`src/rtl/input_conditioner.sv`:
```
// Multi-channel input conditioner: per-channel synchroniser, counter
// debouncer and registered rise/fall pulses for slow board-level pins.
module input_conditioner #(
    parameter int                  CHANNELS        = 2,
    parameter int                  SYNC_STAGES     = 2,
    parameter int                  DEBOUNCE_CYCLES = 120000,
    parameter logic [CHANNELS-1:0] RESET_VALUE     = '0
) (
    input  logic                clock,
    input  logic                reset,
    input  logic [CHANNELS-1:0] raw_in,
    output logic [CHANNELS-1:0] debounced,
    output logic [CHANNELS-1:0] rise,
    output logic [CHANNELS-1:0] fall,
    output logic                any_change
);

    localparam int              CW   = $clog2(DEBOUNCE_CYCLES + 1);
    localparam logic [CW-1:0]   LAST = CW'(DEBOUNCE_CYCLES - 1);

    logic [SYNC_STAGES-1:0] sync_chain [CHANNELS];
    logic [CW-1:0]          count      [CHANNELS];
    logic [CW-1:0]          count_next [CHANNELS];
    logic [CHANNELS-1:0]    sync;
    logic [CHANNELS-1:0]    debounced_next;
    logic [CHANNELS-1:0]    rise_next;
    logic [CHANNELS-1:0]    fall_next;

    // Bit 0 of each chain is the only flop that may go metastable.
    always_ff @(posedge clock) begin
        for (int c = 0; c < CHANNELS; c++) begin
            if (reset)
                sync_chain[c] <= {SYNC_STAGES{RESET_VALUE[c]}};
            else
                sync_chain[c] <= {sync_chain[c][SYNC_STAGES-2:0], raw_in[c]};
        end
    end

    always_comb begin
        for (int c = 0; c < CHANNELS; c++)
            sync[c] = sync_chain[c][SYNC_STAGES-1];
    end

    always_comb begin
        debounced_next = debounced;
        rise_next      = '0;
        fall_next      = '0;
        for (int c = 0; c < CHANNELS; c++) begin
            count_next[c] = '0;
            if (sync[c] != debounced[c]) begin
                if (count[c] == LAST) begin
                    debounced_next[c] = sync[c];
                    rise_next[c]      = sync[c];
                    fall_next[c]      = ~sync[c];
                end else begin
                    count_next[c] = count[c] + CW'(1);
                end
            end
        end
    end

    always_ff @(posedge clock) begin
        if (reset) begin
            debounced  <= RESET_VALUE;
            rise       <= '0;
            fall       <= '0;
            any_change <= 1'b0;
            for (int c = 0; c < CHANNELS; c++)
                count[c] <= '0;
        end else begin
            debounced  <= debounced_next;
            rise       <= rise_next;
            fall       <= fall_next;
            any_change <= |(rise_next | fall_next);
            for (int c = 0; c < CHANNELS; c++)
                count[c] <= count_next[c];
        end
    end

endmodule

```
`config.mk`:
```
export PLATFORM = ihp-sg13g2
export DESIGN_NAME = input_conditioner
export DESIGN_NICKNAME = d
export VERILOG_FILES = /design/src/rtl/input_conditioner.sv
export SDC_FILE = /design/constraint.sdc
export NUM_CORES = 1
export LEC_CHECK = 0
export ABC_AREA = 1
export BUFFER_PORTS_ARGS = -buffer_cell sg13g2_buf_2
export CAP_MARGIN = 5
export CORE_ASPECT_RATIO = 1.75
export CORE_MARGIN = 22
export CORE_UTILIZATION = 50
export DETAILED_ROUTE_END_ITERATION = 12
export PLACE_DENSITY = 0.74
export SLEW_MARGIN = 20
export SYNTH_ARGS = -nofsm -noshare
export SYNTH_HDL_FRONTEND = slang
export SYNTH_SLANG_ARGS = --single-unit
```
`constraint.sdc`:
```
create_clock -name clock -period 3.95 [get_ports clock]
set_input_delay 0.79 -clock clock [delete_from_list [all_inputs] [get_ports clock]]
set_output_delay 0.79 -clock clock [all_outputs]
set_load 0.02 [all_outputs]
```
==> summary.md, run 1 <==
| Metric | Value |
|---|---|
| Outcome | `completed` |
| Metal3 Wirelength | `1720 um` |
| H-tree levels | `3` |
| DRT Metal2 WL | `3120 um` |
| ANT cells | `0` |
| CTS tree | `built` |
| Worst setup margin | `2.40 ns` |
| Fin cells | `297` |
| Vias per inst | `5.03` |
| FP Rows | `29` |
| First-pass DRT Iterations | `4` |
| Worst Hold Slack | `0.265 ns` |
| Post-CTS Hold Buffers | `0` |
| Avg WL per Cell | `16.5 um` |
| CP max stage delay | `0.26 ns` |
| Min cycle time layout | `1.55 ns` |
| Post-placement cell count | `285` |
| Worst slew pin tran | `0.294 ns` |
| Worst EP arrival | `1.67 ns` |
| Sink Count | `45` |
| CP required | `4.06 ns` |
| Worst hold path class | `reg2reg` |
| Count of final hold-check violations | `0` |
| Maximum VDD drop | `0.00104 V` |
| Pwr dens | `191 nW/um^2` |
| First-pass GRT wire length | `8090 um` |
| CTS resizes | `0` |
| Metal4 wire length | `58 um` |
| Post-synth top cells | `nor2_1, dfrbpq_1, inv_1` |
| Maximum clock frequency | `644 MHz` |
| Worst Path Max Fanout | `8` |
| Clk slew on worst S/H paths | `0.04 ns` |
| Seq/Total Area, Yosys | `59.5%` |
| Vias in the first global route | `1415` |
| CP Cell Sequence | `nand3_1, nor3_2, nand2_1, nor4_1, nor2b_1, inv_2, buf_1, nor3_1` |
| Port-buffer cells | `10` |
| Post-route ant nets | `0` |
| Area contributors post-synth | `dfrbpq_1, nor2_1, nor3_1` |
| Final Setup Violations | `0` |
| CP max-delay cell | `nor4_1` |
| Wirelength, routed | `4900 um` |
| Gate Count Post-Synth | `231` |
| Most common flop cell mapped by yosys | `dfrbpq_1` |
| Yosys reg bits | `45` |
| Maximum number of pins on one net before global-route repair | `9` |
| Hold endpoint | `sync_chain[0][1]` |
| FF-to-FF Start | `count[0][0]` |
| Hold Path Stages | `1` |
| Root Driver | `buf_4` |
| Post-layout net count | `300` |
| Clock Tree Buf Depth | `2` |
| Total CTS buffers | `9` |
| Max-fanout violation count | `0` |
| Critical path class | `reg2reg` |
| 1st-iter DRT viols | `70` |
| Final slew viol count | `0` |
| Routability cong. | `0.482` |
| Post-synth top area share | `59.5%` |
| TNS Setup | `0 ns` |
| Area of the mapped netlist | `3700 sq um` |
| Global route total overflow | `0` |
| Top-count cell post-synth | `nor2_1` |
| Die W | `109 um` |
| Pleak | `186 nW` |
| MaxCap Viol Count | `0` |
| Cell taking the most area after synthesis | `dfrbpq_1` |
| Final Cycle Share | `39.3%` |
| Number of distinct library cells after synthesis | `16` |
| WP buf/inv | `2` |
| Height of the die | `158 um` |
| CP delay by family, top | `simple AND/OR/NAND/NOR gates` |
| Average cell area after synthesis | `16.0 sq um` |
| Crit path capture type | `flip-flop` |
| R2R Path End | `count[0][6]` |
| Global Route Usage Sum | `4.36%` |
| Detailed placement HPWL | `3820 um` |
| Yosys warnings | `1` |
| Setup WS pre-CTS | `2.26 ns` |
| Area delta synth->final | `14.9%` |
| # Taps | `0` |
| Total number of vias | `1493` |
| Post-CTS Setup Inserts | `0` |
| RSZ-0062 raised after global routing | `no` |
| DRC Markers | `0` |
| Antenna violations before repair | `0` |
| Core area | `7100 sq um` |
| Relative slew slack | `88.3%` |
| Hold Crit Start | `sync_chain[0][0]` |
| Startpoint type of the worst setup path | `flip-flop` |
| Die area | `17200 sq um` |
| Reg2reg path depth | `8` |
| Fin Clk Skew | `0.00427 ns` |
| Fraction of layout cells with a size suffix above 1 | `9.09%` |
| Initial Util | `52.1%` |
| Fill count | `406` |
| R2R setup slack | `2.40 ns` |
| Clock Latency Late Sink | `0.23 ns` |
| I/O pin count | `11` |
## registers in the layout, summed over array words and instances, names as in the netlist
name        cells
any_change      1
count          34
debounced       2
fall            2
rise            2
sync_chain      4
## through the flow
stage	power, mW	instance area (sq um)	utilization (%)
2_1_floorplan	0.634	4020	-
3_3_place_gp	0.637	4110	57.9
3_5_place_dp	0.637	4110	57.9
4_1_cts	0.820	4260	59.9
5_1_grt	0.838	4260	59.9
6_report	0.813	4260	59.9
## cells by family (layout without fill, tap and decap cells)
family | Yosys count | count (layout) | share of synthesized area, %
AND/OR/NAND/NOR | 139 | 139 | 32.8
flip-flops | 45 | 45 | 59.5
buffers and inverters | 41 | 63 | 6.27
AO/OA/AOI/OAI | 5 | 5 | 1.22
other | 1 | 45 | 0.196
## worst max path at each step
stage	startpoint	endpoint	slack, ns	cells past startpoint
4_1_cts	count[0][17]	count[0][27]	2.32	8
3_5_place_dp	reset	count[0][27]	2.26	6
2_1_floorplan	reset	count[0][1]	2.56	5
5_1_grt	count[0][17]	count[0][27]	2.17	8
6_report	count[0][0]	count[0][6]	2.40	8
3_3_place_gp	reset	count[0][27]	2.29	6
## cell usage in the layout, fill, tap and decap left out, drive strengths merged
cell type and count:
a21oi 5, inv 42, nand4 8, nand2 14
nor2 48, nor3 37, nand2b 4, nor4 2
tiehi 45, nand3 12, nor2b 14, buf 21
dfrbpq 45
## power by group
group / internal [mW] / switching [mW]
clock: 0.0859 / 0.0980
sequential: 0.617 / 0.000673
combinational: 0.00323 / 0.00854
## worst register-to-register path, stage by stage, from the launching register on
cell	delay (ns)
dfrbpq_1	0.21
nand3_1	0.15
nor3_2	0.19
nand2_1	0.11
nor4_1	0.26
nor2b_1	0.16
inv_2	0.11
buf_1	0.18
nor3_1	0.06
## final cells by class
| class | instances | area [sq um] | share of cell area (%) |
|---|---|---|---|
| clock buffers | 9 | 131 | 3.07 |
| clock inverters | 3 | 16.3 | 0.384 |
| inverters | 39 | 214 | 5.03 |
| multi-input cells | 144 | 1260 | 29.6 |
| flip-flops and latches | 45 | 2200 | 51.8 |
| tie cells | 45 | 327 | 7.67 |
| repair buffers | 12 | 105 | 2.47 |
## routing by layer
layer | vias up | GRT usage [%] | part of all wire (%)
Metal5 | - | 0 | 0
Metal1 | 867 | - | -
Metal4 | 0 | 0 | 1.2
Metal3 | 9 | 5.13 | 35
Metal2 | 617 | 13.7 | 64
Note: power is estimated with default switching activity, not from simulation.
==> run 2, diff against run 1 <==
- PLACE_DENSITY: 0.74 -> 0.77
- clock period: 3.95 -> 1.37 ns (I/O delays scaled with it)
==> summary.md, run 2 (synthesized netlist as in run 1, its figures left out) <==
| Metric | Value |
|---|---|
| Outcome | `finished, violations left (was completed)` |
| Post-CTS Hold Buffers | `0 (unchanged)` |
| Post-route ant nets | `0 (unchanged)` |
| Total CTS buffers | `9 (unchanged)` |
| Die area | `17200 sq um (unchanged)` |
| Global route total overflow | `0 (unchanged)` |
| Maximum number of pins on one net before global-route repair | `9 (unchanged)` |
| R2R setup slack | `-0.1 ns (was 2.40 ns)` |
| First-pass DRT Iterations | `4 (unchanged)` |
| MaxCap Viol Count | `0 (unchanged)` |
| Port-buffer cells | `10 (unchanged)` |
| Clock network power share | `22.4% (was 22.6%)` |
| Final Cycle Share | `107% (was 39.3%)` |
| Height of the die | `158 um (unchanged)` |
| Post-DP Area | `4240 sq um (was 4110 sq um)` |
| Detailed placement HPWL | `4320 um (was 3820 um)` |
| Vias per inst | `5.05 (was 5.03)` |
| Failing checks | `setup timing` |
| Fill count | `384 (was 406)` |
| Min cycle time layout | `1.47 ns (was 1.55 ns)` |
| Count of final hold-check violations | `0 (unchanged)` |
| FP Rows | `29 (unchanged)` |
| FF-to-FF Start | `count[0][1] (was count[0][0])` |
| Maximum clock frequency | `682 MHz (was 644 MHz)` |
| Crit. Startpoint | `count[0][1] (was count[0][0])` |
| Global Route Usage Sum | `5.18% (was 4.36%)` |
| Antenna violations before repair | `0 (unchanged)` |
| Worst setup margin | `-0.0968 ns (was 2.40 ns)` |
| Critical path class | `reg2reg (unchanged)` |
| R2R Path End | `count[0][15] (was count[0][6])` |
| Maximum VDD drop | `0.00375 V (was 0.00104 V)` |
| Crit path capture type | `flip-flop (unchanged)` |
| Worst Setup EP | `count[0][15] (was count[0][6])` |
| Switching power | `308 uW (was 107 uW)` |
| Sequential share of power | `75.9% (about the same)` |
| Clock Tree Buf Depth | `2 (unchanged)` |
| I/O pin count | `11 (unchanged)` |
| Fin Clk Skew | `0.00553 ns (was 0.00427 ns)` |
| Area delta synth->final | `26.7% (was 14.9%)` |
| Worst hold path class | `in2reg (was reg2reg)` |
| Max FFs per register | `34 (unchanged)` |
| # Taps | `0 (unchanged)` |
| H-tree levels | `3 (unchanged)` |
| Clk slew on worst S/H paths | `0.04 ns (about the same)` |
| Final Setup Violations | `6 (was 0)` |
| Sw Ratio | `13.1% (was 13.2%)` |
| Worst slew pin tran | `0.159 ns (was 0.294 ns)` |
| Relative slew slack | `93.7% (was 88.3%)` |
| Worst Path Max Fanout | `3 (was 8)` |
| Startpoint type of the worst setup path | `flip-flop (unchanged)` |
| Fin cells | `343 (was 297)` |
| Routability cong. | `0.481 (was 0.482)` |
| Fraction of layout cells with a size suffix above 1 | `14.3% (was 9.09%)` |
| Final slew viol count | `0 (unchanged)` |
| Wirelength, routed | `6280 um (was 4900 um)` |
| 1st-iter DRT viols | `136 (was 70)` |
| Cell Int Power | `2.04 mW (was 706 uW)` |
| Clock Latency Late Sink | `0.23 ns (about the same)` |
| Most common cell after layout, fill and taps aside | `tiehi (was nor2_1)` |
| Pwr dens | `500 nW/um^2 (was 191 nW/um^2)` |
| Die W | `109 um (unchanged)` |
| TNS Setup | `-0.349 ns (was 0 ns)` |
| CP required | `1.49 ns (was 4.06 ns)` |
| Most frequent cells in the layout | `tiehi, nor2_1, dfrbpq_1 (was nor2_1, dfrbpq_1, tiehi)` |
| Pleak | `162 nW (was 186 nW)` |
| Biggest register | `count (unchanged)` |
| Root Driver | `buf_4 (unchanged)` |
| Avg WL per Cell | `18.3 um (was 16.5 um)` |
| Vias in the first global route | `1612 (was 1415)` |
| Initial Util | `52.1% (unchanged)` |
| RSZ-0062 raised after global routing | `yes (was no)` |
| Largest regs | `count: 34 flops, sync_chain: 4 flops (unchanged)` |
| Sink Count | `45 (unchanged)` |
| ANT cells | `0 (unchanged)` |
| Total number of vias | `1731 (was 1493)` |
| Core area | `7100 sq um (unchanged)` |
| Final Cell Area | `4690 sq um (was 4260 sq um)` |
| Max-fanout violation count | `0 (unchanged)` |
| DRC Markers | `0 (unchanged)` |
| CTS tree | `built (unchanged)` |
| Post-placement cell count | `303 (was 285)` |
| Reg2reg path depth | `11 (was 8)` |
| First-pass GRT wire length | `9440 um (was 8090 um)` |
| Worst EP arrival | `1.59 ns (was 1.67 ns)` |
| Worst Hold Slack | `0.201 ns (was 0.265 ns)` |
| Gate power share | `1.7% (was 1.4%)` |
| Post-layout net count | `346 (was 300)` |
## run 2: changes by cell type in the layout (fill, tap and decap cells not counted), moves of 2 or more
cell / previous run / this run
nor2_1: 47 / 44
nor2_2: 1 / 4
nor3_1: 31 / 25
dfrbpq_1: 45 / 43
nor3_2: 6 / 12
dfrbpq_2: 0 / 2
nor4_1: 2 / 0
nor4_2: 0 / 2
buf_2: 10 / 16
buf_1: 2 / 42
## run 2: area by class of cell
| class | count | area, sq um | area share [%] |
|---|---|---|---|
| clock buffers | 9 | 131 | 2.79 |
| clock inverters | 3 | 16.3 | 0.348 |
| inverters | 39 | 216 | 4.60 |
| multi-input cells | 144 | 1340 | 28.6 |
| flip-flops and latches | 45 | 2210 | 47.1 |
| tie cells | 45 | 327 | 6.96 |
| repair buffers | 58 | 450 | 9.59 |
## run 2: worst min path at each step
stage	start	end	cells past startpoint
floorplan	sync_chain[0][0]	sync_chain[0][1]	1
global placement	sync_chain[0][0]	sync_chain[0][1]	1
detailed placement	sync_chain[0][0]	sync_chain[0][1]	1
CTS	raw_in[1]	sync_chain[1][0]	2
global route	raw_in[0]	sync_chain[0][0]	2
finish	raw_in[1]	sync_chain[1][0]	2
## run 2: metrics by stage
stage / power [mW] / util (%) / worst slack [ns]
2_1_floorplan: 1.83 / - / 0.112
3_3_place_gp: 1.84 / 59.7 / 0.00860
3_5_place_dp: 1.84 / 59.7 / -0.0539
4_1_cts: 2.36 / 63.2 / -0.00392
5_1_grt: 2.42 / 66.0 / -0.221
6_report: 2.35 / 66.0 / -0.0968
## run 2: power groups by stage
stage                     Clock (mW)  Sequential, mW  Combinational (mW)
after floorplan                    0            1.80              0.0256
after global placement             0            1.80              0.0345
after detailed placement           0            1.80              0.0356
after CTS                      0.549            1.78              0.0356
after global routing           0.597            1.78              0.0456
final                          0.527            1.78              0.0393
## run 2: critical path, cell delays in order, from the launching register on
cell and delay (ns):
dfrbpq_2 0.20, nand3_1 0.13, nor3_2 0.11, buf_1 0.10, nand4_1 0.15, buf_1 0.12, nor2_2 0.06, nand3_1 0.13
nor3_2 0.16, nand3_1 0.12, nand2_1 0.05, nor2_1 0.03
## run 2: repair_timing
action / 4_1_cts / 5_1_grt
setup buffers: 12 / 17
endpoints found under the hold margin: 0 / 0
gates resized for setup: 1 / 19
cloned: 0 / 0
pin swaps: 4 / 14
setup endpoints to repair: 13 / 32
## run 2: metal layers
layer   share of wire (%)  routed length [um]  GRT usage [%]
Metal5                  0                   0              0
Metal4                7.0                 437          0.642
Metal3                 30                1860           5.65
Metal2                 64                3990           16.2
==> run 3, diff against run 2 <==
- SLEW_MARGIN: 20 -> default
- TNS_END_PERCENT: default -> 10
==> summary.md, run 3 (synthesized netlist as in run 1, its figures left out) <==
| Metric | Value |
|---|---|
| Outcome | `finished, violations left (unchanged)` |
| Relative slew slack | `93.0% (was 93.7%)` |
| Total CTS buffers | `9 (unchanged)` |
| DRC Markers | `0 (unchanged)` |
| Routability cong. | `0.481 (unchanged)` |
| Clock Latency Late Sink | `0.23 ns (about the same)` |
| Max-fanout violation count | `0 (unchanged)` |
| Count of final hold-check violations | `0 (unchanged)` |
| Area delta synth->final | `22.8% (was 26.7%)` |
| Worst EP arrival | `1.50 ns (was 1.59 ns)` |
| Worst hold path class | `in2reg (unchanged)` |
| I/O pin count | `11 (unchanged)` |
| ANT cells | `0 (unchanged)` |
| Core area | `7100 sq um (unchanged)` |
| TNS Setup | `-0.0512 ns (was -0.349 ns)` |
| MaxCap Viol Count | `0 (unchanged)` |
| Maximum number of pins on one net before global-route repair | `9 (unchanged)` |
| Fraction of layout cells with a size suffix above 1 | `14.2% (was 14.3%)` |
| Metal3 Wirelength | `1770 um (was 1860 um)` |
| Worst slew pin tran | `0.176 ns (was 0.159 ns)` |
| FP Rows | `29 (unchanged)` |
| Initial Util | `52.1% (unchanged)` |
| Failing checks | `setup timing (unchanged)` |
| Most frequent cells in the layout | `nor2_1, tiehi, dfrbpq_1 (was tiehi, nor2_1, dfrbpq_1)` |
| Total number of vias | `1635 (was 1731)` |
| Post-placement cell count | `303 (unchanged)` |
| Vias in the first global route | `1545 (was 1612)` |
| CP max stage delay | `0.20 ns (about the same)` |
| CP required | `1.48 ns (was 1.49 ns)` |
| DRT Metal2 WL | `3520 um (was 3990 um)` |
| Clock Tree Buf Depth | `2 (unchanged)` |
| Maximum clock frequency | `720 MHz (was 682 MHz)` |
| Post-CTS Hold Buffers | `0 (unchanged)` |
| Worst setup margin | `-0.0195 ns (was -0.0968 ns)` |
| Largest regs | `count: 34 flops, sync_chain: 4 flops (unchanged)` |
| Cell Int Power | `2.04 mW (about the same)` |
| Detailed placement HPWL | `4320 um (unchanged)` |
| H-tree levels | `3 (unchanged)` |
| Fin Clk Skew | `0.00546 ns (was 0.00553 ns)` |
| Sw Ratio | `13.1% (about the same)` |
| Die W | `109 um (unchanged)` |
| Vias per inst | `5.03 (was 5.05)` |
| CP Cell Sequence | `nand3_1, nor3_2, buf_2, nand3_1, nor2b_1, nand3_1, nor3_2, nand3_1, a21oi_1, nor2_1 (was nand3_1, nor3_2, buf_1, nand4_1, buf_1, nor2_2, nand3_1, nor3_2, nand3_1, nand2_1, nor2_1)` |
| 1st-iter DRT viols | `98 (was 136)` |
| Pwr dens | `516 nW/um^2 (was 500 nW/um^2)` |
| Crit path capture type | `flip-flop (unchanged)` |
| Clock network power share | `22.4% (about the same)` |
| Critical path class | `reg2reg (unchanged)` |
| Worst Setup EP | `count[0][16] (was count[0][15])` |
| Global route total overflow | `0 (unchanged)` |
| Avg WL per Cell | `17.3 um (was 18.3 um)` |
| Wirelength, routed | `5620 um (was 6280 um)` |
| Final slew viol count | `0 (unchanged)` |
| Switching power | `307 uW (was 308 uW)` |
| Final Setup Violations | `4 (was 6)` |
| Port-buffer cells | `10 (unchanged)` |
| Min cycle time layout | `1.39 ns (was 1.47 ns)` |
| Final Total Pwr | `2.35 mW (about the same)` |
| Pleak | `167 nW (was 162 nW)` |
| Post-layout net count | `328 (was 346)` |
| CP delay by family, top | `simple AND/OR/NAND/NOR gates (unchanged)` |
| Final Cycle Share | `101% (was 107%)` |
| RSZ-0062 raised after global routing | `yes (unchanged)` |
| Global Route Usage Sum | `4.95% (was 5.18%)` |
| WP depth | `10 (was 11)` |
| Crit. Startpoint | `count[0][1] (unchanged)` |
| Clk slew on worst S/H paths | `0.04 ns (about the same)` |
| Sink Count | `45 (unchanged)` |
| Worst Path Max Fanout | `3 (unchanged)` |
| Fin cells | `325 (was 343)` |
| FF-to-FF Start | `count[0][1] (unchanged)` |
| Post-route ant nets | `0 (unchanged)` |
| # Taps | `0 (unchanged)` |
| Die area | `17200 sq um (unchanged)` |
| Maximum VDD drop | `0.00579 V (was 0.00375 V)` |
| Top Layer Used | `Metal4 (unchanged)` |
| Sequential share of power | `75.9% (about the same)` |
| CP dominant cell by count | `nand3_1 (unchanged)` |
| Gate power share | `1.7% (about the same)` |
| R2R setup slack | `-0.02 ns (was -0.1 ns)` |
| First-pass DRT Iterations | `4 (unchanged)` |
| Antenna violations before repair | `0 (unchanged)` |
| Root Driver | `buf_4 (unchanged)` |
| WP buf/inv | `1 (was 2)` |
| Metal4 wire length | `323 um (was 437 um)` |
| Height of the die | `158 um (unchanged)` |
| CTS tree | `built (unchanged)` |
| CP max-delay cell | `dfrbpq_2 (unchanged)` |
| Setup WS pre-CTS | `-0.0539 ns (unchanged)` |
| R2R Path End | `count[0][16] (was count[0][15])` |
| Reg2reg path depth | `10 (was 11)` |
| Biggest register | `count (unchanged)` |
| First-pass GRT wire length | `9040 um (was 9440 um)` |
| Startpoint type of the worst setup path | `flip-flop (unchanged)` |
| Max FFs per register | `34 (unchanged)` |
run 3: area by class of cell:
class | count | area, sq um
fillers | 405 | 2550
repair buffers | 40 | 323
flip-flops and latches | 45 | 2210
inverters | 39 | 216
tie cells | 45 | 327
clock inverters | 3 | 16.3
multi-input cells | 144 | 1330
clock buffers | 9 | 131
run 3: routing by layer:
| metal | up-vias | global-route usage [%] |
|---|---|---|
| Metal1 | 923 | - |
| Metal2 | 671 | 15.7 |
| Metal3 | 41 | 5.56 |
| Metal4 | 0 | 0.146 |
| Metal5 | - | 0 |
run 3: how the worst min path moves through the flow:
stage / start / endpoint / slack (ns) / depth (start not counted)
after global routing: raw_in[0] / sync_chain[0][0] / 0.17 / 2
final: raw_in[1] / sync_chain[1][0] / 0.21 / 2
after floorplan: sync_chain[0][0] / sync_chain[0][1] / 0.24 / 1
after global placement: sync_chain[0][0] / sync_chain[0][1] / 0.25 / 1
after CTS: raw_in[1] / sync_chain[1][0] / 0.19 / 2
after detailed placement: sync_chain[0][0] / sync_chain[0][1] / 0.25 / 1
run 3: stage by stage:
stage,hold slack (ns),area (sq um),utilization [%]
detailed placement,0.251,4240,59.7
global placement,0.251,4240,59.7
finish,0.205,4550,64.0
floorplan,0.243,4020,-
global route,0.172,4550,64.0
CTS,0.190,4410,62.1
run 3: timing repair:
item / 4_1_cts / 5_1_grt
setup endpoints to repair: 13 / 33
setup buffers: 1 / 9
gates resized for setup: 1 / 16
pin swaps: 1 / 7
hold endpoints to repair: 0 / 0
run 3: power by group through the flow:
stage	clock [mW]	sequential [mW]	combinational, mW
global placement	0	1.80	0.0345
global route	0.597	1.78	0.0454
finish	0.526	1.78	0.0391
detailed placement	0	1.80	0.0356
CTS	0.549	1.78	0.0356
floorplan	0	1.80	0.0256
